File: config.mk
export PLATFORM = asap7
export DESIGN_NAME = rr_vn_lock_arb_flat
export DESIGN_NICKNAME = d
export VERILOG_FILES = /design/src/rtl/rr_vn_lock_arb_if.sv /design/src/rtl/rr_vn_lock_arb.sv /design/src/flat_wrapper.sv
export SDC_FILE = /design/constraint.sdc
export NUM_CORES = 1
export LEC_CHECK = 0
export BUFFER_PORTS_ARGS = -buffer_cell BUFx2_ASAP7_75t_R
export CORE_UTILIZATION = 25
export CORNER = BC
export DETAILED_ROUTE_END_ITERATION = 8
export PLACE_DENSITY = 0.43
export SETUP_SLACK_MARGIN = 50.0
export SLEW_MARGIN = 20
export SYNTH_ARGS = -nofsm -noshare
export SYNTH_HDL_FRONTEND = slang
export SYNTH_SLANG_ARGS = --single-unit
File: constraint.sdc
# times in ps, capacitances in fF
create_clock -name clk -period 388 [get_ports clk]
set_input_delay 77.6 -clock clk [delete_from_list [all_inputs] [get_ports clk]]
set_output_delay 77.6 -clock clk [all_outputs]
set_load 10 [all_outputs]
File: src/rtl/rr_vn_lock_arb_if.sv
// Request/grant bundle between requesters and the packet-locking arbiter.
// master drives requests and ack; slave is the arbiter side.
interface rr_vn_lock_arb_if #(
    parameter int N = 3,
    parameter int W = (N > 1) ? $clog2(N) : 1
) ();
    logic [N-1:0] req;
    logic [N-1:0] tail;
    logic         ack;
    logic [N-1:0] grant;
    logic         grant_valid;
    logic [W-1:0] grant_id;

    modport master (
        output req, tail, ack,
        input  grant, grant_valid, grant_id
    );

    modport slave (
        input  req, tail, ack,
        output grant, grant_valid, grant_id
    );
endinterface

File: src/rtl/rr_vn_lock_arb.sv
// Round-robin arbiter over NUM_VN*NUM_VC requesters that holds its grant
// for a whole packet, releasing on an acked tail flit or a dropped request.
module rr_vn_lock_arb #(
    parameter int NUM_VC = 1,
    parameter int NUM_VN = 3
) (
    input  logic              clk,
    input  logic              rst_n,
    rr_vn_lock_arb_if.slave   bus
);
    localparam int N = NUM_VC * NUM_VN;
    localparam int W = (N > 1) ? $clog2(N) : 1;
    localparam logic [W:0]   NW   = (W + 1)'(N);
    localparam logic [W-1:0] LAST = W'(N - 1);

    typedef enum logic {IDLE, LOCKED} state_t;

    state_t       state_q, state_d;
    logic [W-1:0] ptr_q, ptr_d;
    logic [W-1:0] gid_q, gid_d;
    logic [N-1:0] grant_q, grant_d;

    logic [W:0]   idx;
    logic [W-1:0] win;
    logic         hit;
    logic         cur_req;
    logic         cur_tail;
    logic         release_now;
    logic [W-1:0] nxt_ptr;

    // Scan ptr, ptr+1, ... with wrap; the first pending request wins.
    always_comb begin
        idx = '0;
        win = '0;
        hit = 1'b0;
        for (int k = 0; k < N; k++) begin
            idx = {1'b0, ptr_q} + (W + 1)'(k);
            if (idx >= NW) idx = idx - NW;
            if (!hit && bus.req[idx[W-1:0]]) begin
                hit = 1'b1;
                win = idx[W-1:0];
            end
        end
    end

    assign cur_req  = bus.req[gid_q];
    assign cur_tail = bus.tail[gid_q];
    // A vanished request releases the lock whether or not it was acked.
    assign release_now = !cur_req || (bus.ack && cur_tail);
    assign nxt_ptr = (gid_q == LAST) ? '0 : gid_q + W'(1);

    always_comb begin
        state_d = state_q;
        ptr_d   = ptr_q;
        gid_d   = gid_q;
        grant_d = grant_q;
        unique case (state_q)
            IDLE: begin
                if (hit) begin
                    state_d      = LOCKED;
                    gid_d        = win;
                    grant_d      = '0;
                    grant_d[win] = 1'b1;
                end
            end
            LOCKED: begin
                if (release_now) begin
                    state_d = IDLE;
                    ptr_d   = nxt_ptr;
                    gid_d   = '0;
                    grant_d = '0;
                end
            end
            default: begin
                state_d = IDLE;
                gid_d   = '0;
                grant_d = '0;
            end
        endcase
    end

    always_ff @(posedge clk or negedge rst_n) begin
        if (!rst_n) begin
            state_q <= IDLE;
            ptr_q   <= '0;
            gid_q   <= '0;
            grant_q <= '0;
        end else begin
            state_q <= state_d;
            ptr_q   <= ptr_d;
            gid_q   <= gid_d;
            grant_q <= grant_d;
        end
    end

    assign bus.grant       = grant_q;
    assign bus.grant_valid = (state_q == LOCKED);
    assign bus.grant_id    = gid_q;
endmodule

File: src/flat_wrapper.sv
// flat-port wrapper written by rule: the top's interface ports become plain ports
module rr_vn_lock_arb_flat 
#(
    parameter int NUM_VC = 1,
    parameter int NUM_VN = 3
)
  (clk, rst_n, bus_req, bus_tail, bus_ack, bus_grant, bus_grant_valid, bus_grant_id);
  rr_vn_lock_arb_if #(.N(3)) bus_i ();
  input  logic clk;
  input  logic rst_n;
  input wire logic [$bits(bus_i.req)-1:0] bus_req;
  input wire logic [$bits(bus_i.tail)-1:0] bus_tail;
  input wire logic [$bits(bus_i.ack)-1:0] bus_ack;
  output wire logic [$bits(bus_i.grant)-1:0] bus_grant;
  output wire logic [$bits(bus_i.grant_valid)-1:0] bus_grant_valid;
  output wire logic [$bits(bus_i.grant_id)-1:0] bus_grant_id;
  assign bus_i.req = bus_req;
  assign bus_i.tail = bus_tail;
  assign bus_i.ack = bus_ack;
  assign bus_grant = bus_i.grant;
  assign bus_grant_valid = bus_i.grant_valid;
  assign bus_grant_id = bus_i.grant_id;
  rr_vn_lock_arb #(.NUM_VC(NUM_VC), .NUM_VN(NUM_VN)) u_core (.clk(clk), .rst_n(rst_n), .bus(bus_i));
endmodule
==> flow_results.xml, run 1 <==
<?xml version="1.0" encoding="UTF-8"?>
<metrics>
  <group name="timing">
    <metric name="finClkSkew" unit="ps">1.14</metric>
    <metric name="tightestPinTransition" unit="ps">47.2</metric>
    <metric name="setup_viol" unit="">0</metric>
    <metric name="worst_slack" unit="ps">176</metric>
    <metric name="grt_setup_unrepaired" unit="">false</metric>
    <metric name="timing_max_transition_violations_final" unit="">0</metric>
    <metric name="timing.max_slew.rel_slack" unit="%">85.3</metric>
    <metric name="timing.hold.ws" unit="ps">45.1</metric>
    <metric name="final-hold-violation-count" unit="">0</metric>
    <metric name="timing.fmax" unit="MHz">4710</metric>
    <metric name="final.setup.tns" unit="ps">0</metric>
    <metric name="fin_crit_sh" unit="%">54.8</metric>
    <metric name="final_period_minus_worst_setup_slack" unit="ps">212</metric>
  </group>
  <group name="synthesis">
    <metric name="netlist_instances" unit="">48</metric>
    <metric name="netlist_top_cells_area" unit="">DFFASRHQNx1_ASAP7_75t_R (36%), AO21x1_ASAP7_75t_R (8.4%), AND2x2_ASAP7_75t_R (5.6%)</metric>
    <metric name="synth_seq_cells" unit="">6</metric>
    <metric name="synthesis.yosys.warnings" unit="">1</metric>
    <metric name="synthesis.area" unit="um2">6.24</metric>
    <metric name="yosysTopAreaCell" unit="">DFFASRHQNx1_ASAP7_75t_R</metric>
    <metric name="synth_top_flop_cell" unit="">DFFASRHQNx1_ASAP7_75t_R</metric>
    <metric name="synth.lib_cells_used.distinct" unit="">23</metric>
    <metric name="synth_top_area_share" unit="%">36.4</metric>
    <metric name="post_synth_most_frequent_cells" unit="">AO21x1_ASAP7_75t_R (6), DFFASRHQNx1_ASAP7_75t_R (6), AND2x2_ASAP7_75t_R (4), INVx1_ASAP7_75t_R (4), BUFx2_ASAP7_75t_R (3)</metric>
    <metric name="synth-seq-area-share" unit="%">36.4</metric>
    <metric name="syn_avg_cell_area" unit="um2">0.130</metric>
    <metric name="asyncSetResetFlopFracSynth" unit="%">100</metric>
  </group>
  <group name="setup_path">
    <metric name="cpPeakStageDelay" unit="ps">57</metric>
    <metric name="path_cells" unit="">INVx2 &gt; BUFx2</metric>
    <metric name="r2r_setup_slack" unit="ps">219</metric>
    <metric name="crit_fanout" unit="">6</metric>
    <metric name="data_arrival_time_at_the_worst_slack_endpoint" unit="ps">135</metric>
    <metric name="type_of_the_worst_setup_path" unit="">reg2out</metric>
    <metric name="slowest_stage" unit="">DFFASRHQNx1_ASAP7_75t_R</metric>
    <metric name="crit_end_category" unit="">output pin</metric>
    <metric name="timing.critical_path.from_type" unit="">flip-flop</metric>
    <metric name="cp.required" unit="ps">310</metric>
  </group>
  <group name="placed_design">
    <metric name="dp.final_hpwl" unit="um">107</metric>
    <metric name="gp_congestion" unit="">0.459</metric>
    <metric name="buffers_on_ports" unit="">14</metric>
    <metric name="placedCellCount" unit="">100</metric>
    <metric name="placement.setup.worst_slack" unit="ps">188</metric>
  </group>
  <group name="finish">
    <metric name="n_antenna_cell" unit="">0</metric>
    <metric name="seqCellArea" unit="um2">2.27</metric>
    <metric name="nets" unit="">78</metric>
    <metric name="fillers" unit="">153</metric>
    <metric name="post-route-util" unit="%">35.3</metric>
    <metric name="synthToLayoutAreaGrowth" unit="%">36.7</metric>
    <metric name="stdcell_count" unit="">103</metric>
    <metric name="area_used_by_multi_input_combinational_logic" unit="um2">3.41</metric>
    <metric name="layout-drive-gt1-share" unit="%">41.8</metric>
  </group>
  <group name="floorplan">
    <metric name="boundaryPins" unit="">15</metric>
    <metric name="num_rows" unit="">18</metric>
    <metric name="placeableCoreArea" unit="um2">24.1</metric>
    <metric name="initial_core_util" unit="%">25.8</metric>
    <metric name="die-width" unit="um">7.00</metric>
    <metric name="dieHeight" unit="um">7.00</metric>
    <metric name="die_area" unit="um2">48.9</metric>
  </group>
  <group name="job">
    <metric name="timing.max_cap.violations" unit="">0</metric>
  </group>
  <group name="routing">
    <metric name="via_count" unit="">468</metric>
    <metric name="via_per_inst" unit="">4.54</metric>
    <metric name="routedWlPerCell" unit="um">1.18</metric>
    <metric name="drt-m2-wl" unit="um">49</metric>
    <metric name="drt_drc_violations_left" unit="">0</metric>
    <metric name="drt_pre_antenna_iters" unit="">2</metric>
    <metric name="m3_wirelength" unit="um">55</metric>
    <metric name="wl_m4" unit="um">13</metric>
    <metric name="drt_first_iter_violations" unit="">5</metric>
    <metric name="route.antenna.remaining_nets" unit="">0</metric>
    <metric name="drt-total-wl" unit="um">122</metric>
  </group>
  <group name="global_routing">
    <metric name="grt_max_degree" unit="">8</metric>
    <metric name="grt_pass1_wl" unit="um">204</metric>
    <metric name="first_global_vias" unit="">499</metric>
    <metric name="grt_use_m3" unit="%">5.91</metric>
    <metric name="grt_usage" unit="%">3.33</metric>
    <metric name="grt_most_used_layer" unit="">M2</metric>
    <metric name="globalRoute.totalOverflow" unit="">0</metric>
    <metric name="gr-usage-m4" unit="%">1.85</metric>
    <metric name="grtUsagem2" unit="%">6.39</metric>
  </group>
  <group name="clock_tree">
    <metric name="tritoncts.num_buffers" unit="">3</metric>
    <metric name="cts_root_buffer" unit="">BUFx2_ASAP7_75t_R</metric>
    <metric name="post_cts_resized" unit="">0</metric>
    <metric name="numClockSinks" unit="">6</metric>
    <metric name="clock_tree_from_tritoncts" unit="">done</metric>
    <metric name="insertion_delay" unit="ps">26</metric>
    <metric name="cts_max_level" unit="">1</metric>
    <metric name="postCtsHoldBufs" unit="">0</metric>
    <metric name="clkSlewWorstSetupHoldPaths" unit="ps">9</metric>
    <metric name="post-cts-setup-buffer-count" unit="">0</metric>
    <metric name="cts-root-to-sink-buffers" unit="">2</metric>
  </group>
  <group name="power">
    <metric name="power.static_leakage" unit="nW">3.70</metric>
    <metric name="irDropWorstVdd" unit="V">0.00472</metric>
    <metric name="power.density" unit="nW/um2">23400</metric>
  </group>
  <group name="hold_path">
    <metric name="worst_hold_path_type" unit="">reg2reg</metric>
  </group>
  <group name="run_status">
    <metric name="outcome" unit="">finished clean</metric>
  </group>
</metrics>
area by class of cell:
cell class | instances | share of cell area, %
multi-input combinational | 32 | 40.0
timing repair buffer | 14 | 12.0
inverter | 6 | 3.42
tap | 36 | 12.3
sequential | 6 | 26.7
clock buffer | 3 | 2.56
tie | 6 | 3.08
critical path, delay by kind of cell (launching register included):
family / cells / cell delay (ps)
buffers and inverters: 2 / 50
DFF: 1 / 57
routing by layer:
layer	vias up	share of wire [%]
M7	-	0
M1	198	-
M2	249	40
M6	0	0
M4	4	11
M5	0	3.3
M3	17	45
through the flow:
step	area (um2)	total power, mW
2_1_floorplan	6.46	0.167
3_3_place_gp	8.31	0.184
5_1_grt	8.53	0.207
3_5_place_dp	8.31	0.183
4_1_cts	8.53	0.201
6_report	8.53	0.200
flip-flops by register name, summed over array words and instances (netlist names):
signal and count:
u_core.bus.grant_valid 1, u_core.bus.grant 3, u_core.ptr_q 2
logic make-up (layout without fill, tap and decap cells):
family	count (synthesis)	in the layout	synth area share (%)
other	1	6	0.701
buffers and inverters	9	23	8.18
DFF	6	6	36.4
AOI/OAI and AO/OA	17	17	32.2
xor gates and xnor gates	1	1	2.57
and+or+nand+nor	14	14	19.9
placed cells by master (no fill, tap or decap), drive strengths merged:
cell and n:
AO21 7, OA211 1, NAND2 2, XOR2 1
AO211 1, AO32 1, AOI21 1, AO22 1
AND2 4, BUF 17, AND4 1, DFFASRHQN 6
OAI22 2, OR2 1, INV 6, AND3 2
NOR2 2, TIEHI 6, OAI21 2, AO221 1
OR3 2
path summary, 6_finish.rpt:
| kind | cells past startpoint | to | startpoint |
|---|---|---|---|
| min in group asynchronous | 1 | u_core.ptr_q[0] | rst_n |
| worst max-delay path | 2 | bus_grant[1] | u_core.bus.grant[1] |
| max in group asynchronous | 1 | u_core.ptr_q[1] | rst_n |
| worst min-delay path | 1 | u_core.ptr_q[1] | u_core.ptr_q[1] |
| worst min register to register | 1 | u_core.ptr_q[1] | u_core.ptr_q[1] |
| worst max register to register | 5 | u_core.bus.grant[1] | u_core.bus.grant[1] |
report_power, final:
| group | switching (mW) | leakage [nW] | internal, mW |
|---|---|---|---|
| combinational | 0.0763 | 2.89 | 0.0499 |
| sequential | 0.0183 | 0.672 | 0.0372 |
| clock | 0.00782 | 0.130 | 0.0102 |
| total | 0.102 | 3.70 | 0.0973 |
Power figures use the tool's default switching activity.
==> run 2: changes to the inputs <==
==> constraint.sdc (replaced) <==
# times in ps, capacitances in fF
create_clock -name clk -period 210 [get_ports clk]
set_input_delay 42 -clock clk [delete_from_list [all_inputs] [get_ports clk]]
set_output_delay 42 -clock clk [all_outputs]
set_load 10 [all_outputs]
==> run 2 against run 1 <==
Against the previous run:
- cell count rose by 4.9%
- combinational power rose by 120%
- sequential power is 61% higher
- sequential share of layout area decreased by 1.5 points
- utilization rose by 2.1 points
- largest cell class unchanged
- register-to-register slack worse by 170 ps
- non-clock buffer count increased by 5
- clock skew fell by 0.17 ps
==> flow_results.xml, run 2 (same netlist as run 1, synthesis figures left out) <==
<?xml version="1.0" encoding="UTF-8"?>
<metrics>
  <group name="setup_path">
    <metric name="critical-path-top-delay-family" unit="">compound AO/OA/AOI/OAI gates</metric>
    <metric name="type_of_the_worst_setup_path" unit="">reg2reg</metric>
    <metric name="data_arrival_time_at_the_worst_slack_endpoint" unit="ps">183</metric>
    <metric name="path_cells" unit="">BUFx3 &gt; AND2x2 &gt; AO21x1 &gt; AO21x2 &gt; AO21x1 &gt; OA211x2</metric>
    <metric name="worst-path-buf-inv" unit="">1</metric>
    <metric name="slowest_stage" unit="">DFFASRHQNx1_ASAP7_75t_R</metric>
    <metric name="crit_end_category" unit="">flip-flop</metric>
    <metric name="cpPeakStageDelay" unit="ps">38</metric>
    <metric name="timing.critical_path.from_type" unit="">flip-flop</metric>
    <metric name="path_common_cell" unit="">AO21x1_ASAP7_75t_R</metric>
    <metric name="cp.required" unit="ps">232</metric>
    <metric name="crit_fanout" unit="">6</metric>
  </group>
  <group name="global_routing">
    <metric name="first_global_vias" unit="">515</metric>
    <metric name="grt_pass1_wl" unit="um">205</metric>
    <metric name="grt_max_degree" unit="">7</metric>
    <metric name="grt_usage" unit="%">3.34</metric>
    <metric name="grt_most_used_layer" unit="">M3</metric>
    <metric name="globalRoute.totalOverflow" unit="">0</metric>
    <metric name="grt_use_m3" unit="%">6.29</metric>
    <metric name="gr-usage-m4" unit="%">1.68</metric>
    <metric name="grtUsagem2" unit="%">6.08</metric>
  </group>
  <group name="timing">
    <metric name="final-hold-violation-count" unit="">0</metric>
    <metric name="tightestPinTransition" unit="ps">44.7</metric>
    <metric name="finClkSkew" unit="ps">0.970</metric>
    <metric name="final.setup.tns" unit="ps">0</metric>
    <metric name="timing_max_transition_violations_final" unit="">0</metric>
    <metric name="worst_slack" unit="ps">49.1</metric>
    <metric name="setup_viol" unit="">0</metric>
    <metric name="timing.fmax" unit="MHz">6220</metric>
    <metric name="timing.max_slew.rel_slack" unit="%">86.0</metric>
    <metric name="final_period_minus_worst_setup_slack" unit="ps">161</metric>
    <metric name="fin_crit_sh" unit="%">76.6</metric>
    <metric name="grt_setup_unrepaired" unit="">true</metric>
  </group>
  <group name="finish">
    <metric name="n_antenna_cell" unit="">0</metric>
    <metric name="seqCellArea" unit="um2">2.27</metric>
    <metric name="fillers" unit="">138</metric>
    <metric name="area_used_by_multi_input_combinational_logic" unit="um2">3.41</metric>
    <metric name="layout.cells.most_common" unit="">BUFx2_ASAP7_75t_R</metric>
    <metric name="mostFrequentLayoutCells" unit="">BUFx2_ASAP7_75t_R (15), BUFx3_ASAP7_75t_R (7), AO21x1_ASAP7_75t_R (6), DFFASRHQNx1_ASAP7_75t_R (6), TIEHIx1_ASAP7_75t_R (6)</metric>
    <metric name="nets" unit="">83</metric>
    <metric name="largest_register_ffs" unit="">3</metric>
    <metric name="layout-drive-gt1-share" unit="%">45.8</metric>
    <metric name="synthToLayoutAreaGrowth" unit="%">44.6</metric>
  </group>
  <group name="floorplan">
    <metric name="boundaryPins" unit="">15</metric>
    <metric name="num_rows" unit="">18</metric>
    <metric name="placeableCoreArea" unit="um2">24.1</metric>
    <metric name="initial_core_util" unit="%">25.8</metric>
    <metric name="die_area" unit="um2">48.9</metric>
    <metric name="dieHeight" unit="um">7.00</metric>
    <metric name="die-width" unit="um">7.00</metric>
  </group>
  <group name="placed_design">
    <metric name="gp_congestion" unit="">0.465</metric>
    <metric name="placement.setup.worst_slack" unit="ps">40.7</metric>
    <metric name="dp.final_hpwl" unit="um">101</metric>
    <metric name="buffers_on_ports" unit="">14</metric>
  </group>
  <group name="run_status">
    <metric name="outcome" unit="">finished clean</metric>
  </group>
  <group name="job">
    <metric name="timing.max_cap.violations" unit="">0</metric>
  </group>
  <group name="power">
    <metric name="power.density" unit="nW/um2">44100</metric>
    <metric name="seqPwrFrac" unit="%">22.4</metric>
    <metric name="irDropWorstVdd" unit="V">0.00972</metric>
    <metric name="intPower" unit="uW">202</metric>
    <metric name="p_sw_share" unit="%">49.3</metric>
    <metric name="clock_power_share" unit="%">8.6</metric>
    <metric name="combPwrFrac" unit="%">69.0</metric>
    <metric name="switching_power" unit="uW">196</metric>
    <metric name="power.static_leakage" unit="nW">4.25</metric>
  </group>
  <group name="routing">
    <metric name="drt-total-wl" unit="um">121</metric>
    <metric name="route.antenna.remaining_nets" unit="">0</metric>
    <metric name="via_per_inst" unit="">4.74</metric>
    <metric name="drt_drc_violations_left" unit="">0</metric>
    <metric name="drt_pre_antenna_iters" unit="">2</metric>
    <metric name="routedWlPerCell" unit="um">1.12</metric>
    <metric name="drt_first_iter_violations" unit="">22</metric>
    <metric name="via_count" unit="">512</metric>
  </group>
  <group name="clock_tree">
    <metric name="insertion_delay" unit="ps">26</metric>
    <metric name="numClockSinks" unit="">6</metric>
    <metric name="cts_root_buffer" unit="">BUFx2_ASAP7_75t_R</metric>
    <metric name="clkSlewWorstSetupHoldPaths" unit="ps">9</metric>
    <metric name="cts-root-to-sink-buffers" unit="">2</metric>
    <metric name="clock_tree_from_tritoncts" unit="">done</metric>
    <metric name="tritoncts.num_buffers" unit="">3</metric>
    <metric name="cts_max_level" unit="">1</metric>
  </group>
  <group name="hold_path">
    <metric name="worst_hold_path_type" unit="">in2async</metric>
  </group>
</metrics>
[run 2: cell count changes in the layout (fill, tap and decap cells not counted), sizes merged]
cell  previous run  this run
BUF             17        22
[run 2: worst paths after layout]
check | start | endpoint | slack (ps) | cells after the start
min in group clk | bus_req[2] | u_core.bus.grant[2] | 38 | 2
hold / removal | rst_n | u_core.bus.grant[0] | 11 | 1
max in group asynchronous | rst_n | u_core.bus.grant_valid | 188 | 1
setup / recovery | u_core.bus.grant[1] | u_core.bus.grant[1] | 49 | 6
hold reg to reg | u_core.ptr_q[1] | u_core.ptr_q[1] | 46 | 1
setup reg to reg | u_core.bus.grant[1] | u_core.bus.grant[1] | 49 | 6
[run 2: power by group through the flow]
stage / combinational, mW / clock [mW] / sequential (mW)
after floorplan: 0.217 / 0 / 0.0927
after global placement: 0.238 / 0 / 0.105
after detailed placement: 0.236 / 0 / 0.104
after CTS: 0.276 / 0.0348 / 0.0892
after global routing: 0.285 / 0.0362 / 0.0908
final: 0.275 / 0.0342 / 0.0891
[run 2: repair_timing]
action,in CTS,in global routing
gates cloned,0,0
setup buffers,5,0
hold buffers,0,0
pin swaps,0,2
gates resized for setup,1,1
endpoints found under the setup margin,11,7
[run 2: final cells by class]
| cell class | instances | share of cell area (%) |
|---|---|---|
| multi-input cells | 32 | 37.8 |
| inverters | 6 | 3.55 |
| well taps | 36 | 11.6 |
| flip-flops and latches | 6 | 25.2 |
| tie cells | 6 | 2.91 |
| clock buffers | 3 | 2.42 |
| repair buffers | 19 | 16.5 |
[run 2: worst reg2reg max path: cells and delay by family, from the launching register on]
family | cells | stage delay, ps
buffers and inverters | 1 | 19
AND/OR/NAND/NOR | 1 | 18
flip-flops | 1 | 38
AO/OA/AOI/OAI | 4 | 82
[run 2: per-layer routing]
| metal | wire (um) | share of wire [%] |
|---|---|---|
| M7 | 0 | 0 |
| M6 | 0 | 0 |
| M5 | 7 | 5.8 |
| M4 | 12 | 9.9 |
| M3 | 58 | 48 |
| M2 | 42 | 35 |
[run 2: through the flow]
stage | power (mW) | util, % | hold slack [ps] | area [um2] | cells
after detailed placement | 0.340 | 34.5 | 46.0 | 8.34 | 100
after global placement | 0.343 | 34.5 | 46.0 | 8.34 | 100
after CTS | 0.400 | 37.3 | 10.8 | 9.01 | 108
after global routing | 0.412 | 37.4 | 10.3 | 9.03 | 108
final | 0.398 | 37.4 | 11.0 | 9.03 | 108
after floorplan | 0.310 | - | 25.1 | 6.49 | 53
==> run 3: changes to the inputs <==
==> constraint.sdc (replaced) <==
# times in ps, capacitances in fF
create_clock -name clk -period 170 [get_ports clk]
set_input_delay 34 -clock clk [delete_from_list [all_inputs] [get_ports clk]]
set_output_delay 34 -clock clk [all_outputs]
set_load 10 [all_outputs]
==> run 3 against run 2 <==
Against the previous run:
- clock power is 22% higher
- worst hold slack worse by 8.6 ps
- clock skew is 0.31 ps higher
- clock-buffer cell count stayed put
==> flow_results.xml, run 3 (same netlist as run 1, synthesis figures left out) <==
<?xml version="1.0" encoding="UTF-8"?>
<metrics>
  <group name="floorplan">
    <metric name="num_rows" unit="">18</metric>
    <metric name="die-width" unit="um">7.00</metric>
    <metric name="boundaryPins" unit="">15</metric>
    <metric name="die_area" unit="um2">48.9</metric>
    <metric name="dieHeight" unit="um">7.00</metric>
    <metric name="initial_core_util" unit="%">25.8</metric>
    <metric name="placeableCoreArea" unit="um2">24.1</metric>
  </group>
  <group name="setup_path">
    <metric name="timing.rr.end" unit="">u_core.bus.grant[1]</metric>
    <metric name="crit_fanout" unit="">5</metric>
    <metric name="worstReg2RegStart" unit="">u_core.bus.grant[1]</metric>
    <metric name="r2r_setup_slack" unit="ps">5</metric>
    <metric name="timing.reg2reg.worst_path_depth" unit="">5</metric>
    <metric name="worst-path-buf-inv" unit="">0</metric>
    <metric name="type_of_the_worst_setup_path" unit="">reg2reg</metric>
    <metric name="crit_end_category" unit="">flip-flop</metric>
    <metric name="cpPeakStageDelay" unit="ps">55</metric>
    <metric name="cp.required" unit="ps">193</metric>
    <metric name="path_cells" unit="">AND2x2 &gt; AO21x1 &gt; AO21x2 &gt; AO21x1 &gt; OA211x2</metric>
    <metric name="slowest_stage" unit="">DFFASRHQNx1_ASAP7_75t_R</metric>
    <metric name="timing.critical_path.from_type" unit="">flip-flop</metric>
    <metric name="path_common_cell" unit="">AO21x1_ASAP7_75t_R</metric>
    <metric name="critical-path-top-delay-family" unit="">compound AO/OA/AOI/OAI gates</metric>
    <metric name="data_arrival_time_at_the_worst_slack_endpoint" unit="ps">188</metric>
  </group>
  <group name="global_routing">
    <metric name="grt_pass1_wl" unit="um">247</metric>
    <metric name="globalRoute.totalOverflow" unit="">0</metric>
    <metric name="grt_usage" unit="%">4.21</metric>
    <metric name="grt_max_degree" unit="">7</metric>
    <metric name="first_global_vias" unit="">570</metric>
  </group>
  <group name="finish">
    <metric name="mostFrequentLayoutCells" unit="">BUFx3_ASAP7_75t_R (15), BUFx2_ASAP7_75t_R (11), AO21x1_ASAP7_75t_R (6), DFFASRHQNx1_ASAP7_75t_R (6), TIEHIx1_ASAP7_75t_R (6)</metric>
    <metric name="synthToLayoutAreaGrowth" unit="%">77.6</metric>
    <metric name="n_antenna_cell" unit="">0</metric>
    <metric name="layout.cells.most_common" unit="">BUFx3_ASAP7_75t_R</metric>
    <metric name="stdcell_count" unit="">120</metric>
    <metric name="largest_register_ffs" unit="">3</metric>
    <metric name="layout-drive-gt1-share" unit="%">54.8</metric>
    <metric name="nets" unit="">95</metric>
  </group>
  <group name="timing">
    <metric name="timing.max_slew.rel_slack" unit="%">85.8</metric>
    <metric name="timing_max_transition_violations_final" unit="">0</metric>
    <metric name="tightestPinTransition" unit="ps">45.4</metric>
    <metric name="timing.fmax" unit="MHz">6060</metric>
    <metric name="finClkSkew" unit="ps">1.28</metric>
    <metric name="setup_viol" unit="">0</metric>
    <metric name="final_period_minus_worst_setup_slack" unit="ps">165</metric>
    <metric name="fin_crit_sh" unit="%">97.1</metric>
    <metric name="final.setup.tns" unit="ps">0</metric>
    <metric name="final-hold-violation-count" unit="">0</metric>
    <metric name="grt_setup_unrepaired" unit="">true</metric>
  </group>
  <group name="clock_tree">
    <metric name="tritoncts.num_buffers" unit="">3</metric>
    <metric name="clock_tree_from_tritoncts" unit="">done</metric>
    <metric name="cts_root_buffer" unit="">BUFx2_ASAP7_75t_R</metric>
    <metric name="insertion_delay" unit="ps">26</metric>
    <metric name="cts-root-to-sink-buffers" unit="">2</metric>
    <metric name="numClockSinks" unit="">6</metric>
    <metric name="clkSlewWorstSetupHoldPaths" unit="ps">9</metric>
    <metric name="cts_max_level" unit="">1</metric>
  </group>
  <group name="routing">
    <metric name="routedWlPerCell" unit="um">1.23</metric>
    <metric name="drt-total-wl" unit="um">147</metric>
    <metric name="drt_pre_antenna_iters" unit="">3</metric>
    <metric name="route.antenna.remaining_nets" unit="">0</metric>
    <metric name="drt_drc_violations_left" unit="">0</metric>
    <metric name="via_count" unit="">549</metric>
    <metric name="via_per_inst" unit="">4.58</metric>
    <metric name="drt_first_iter_violations" unit="">4</metric>
  </group>
  <group name="power">
    <metric name="irDropWorstVdd" unit="V">0.0150</metric>
    <metric name="power.static_leakage" unit="nW">6.39</metric>
    <metric name="power.density" unit="nW/um2">58600</metric>
  </group>
  <group name="run_status">
    <metric name="outcome" unit="">finished clean</metric>
  </group>
  <group name="hold_path">
    <metric name="worst_hold_path_type" unit="">in2async</metric>
  </group>
  <group name="placed_design">
    <metric name="gp_congestion" unit="">0.459</metric>
    <metric name="buffers_on_ports" unit="">14</metric>
    <metric name="placedCellCount" unit="">106</metric>
    <metric name="dp.final_hpwl" unit="um">117</metric>
  </group>
  <group name="job">
    <metric name="timing.max_cap.violations" unit="">0</metric>
  </group>
</metrics>
## run 3: changes by cell type in the layout (fill, tap and decap cells not counted), sizes merged
cell | previous run | this run
BUF | 22 | 34
## run 3: power by group
group	internal [mW]	switching [mW]	total [mW]
logic	0.265	0.227	0.493
registers	0.0848	0.0299	0.115
clock network	0.0234	0.0184	0.0418
total	0.374	0.276	0.649
## run 3: how the worst max path moves through the flow
stage                     slack, ps           startpoint  depth (start not counted)                  end
final                             5  u_core.bus.grant[1]                          5  u_core.bus.grant[1]
after CTS                         5  u_core.bus.grant[1]                          5  u_core.bus.grant[1]
after global placement            3  u_core.bus.grant[1]                          5  u_core.bus.grant[1]
after global routing              1  u_core.bus.grant[1]                          6  u_core.bus.grant[2]
after detailed placement          3  u_core.bus.grant[1]                          5  u_core.bus.grant[1]
after floorplan                   2  u_core.bus.grant[1]                          5  u_core.bus.grant[1]
## run 3: timing repair
action,4_1_cts,5_1_grt
resized for setup,24,2
hold buffers,0,0
setup buffers,10,1
endpoints found under the setup margin,12,12
pin swaps,6,1
## run 3: per-layer routing
layer / up-vias / wire (um) / track usage [%] / part of all wire, %
M1: 232 / - / - / -
M2: 281 / 52 / 7.83 / 35
M3: 28 / 73 / 8.29 / 50
M4: 8 / 12 / 1.26 / 8.2
M5: 0 / 10 / 3.36 / 6.8
M6: 0 / 0 / 0 / 0
M7: - / 0 / 0 / 0
## run 3: area by class of cell
cell class / count / area (um2)
fillers: 132 / 13.1
repair buffers: 31 / 3.53
multi-input cells: 32 / 3.41
flip-flops and latches: 6 / 2.27
well taps: 36 / 1.05
inverters: 6 / 0.335
tie cells: 6 / 0.262
clock buffers: 3 / 0.219
## run 3: stage by stage
step / hold slack (ps) / util (%) / area [um2] / power [mW] / setup slack (ps)
floorplan: 17.1 / - / 6.50 / 0.385 / 2.12
global placement: 38.1 / 36.8 / 8.88 / 0.456 / 3.11
detailed placement: 37.6 / 36.8 / 8.88 / 0.454 / 3.17
CTS: 2.64 / 44.9 / 10.8 / 0.632 / 5.05
global route: 1.19 / 45.9 / 11.1 / 0.671 / 1.08
finish: 2.36 / 45.9 / 11.1 / 0.649 / 4.94
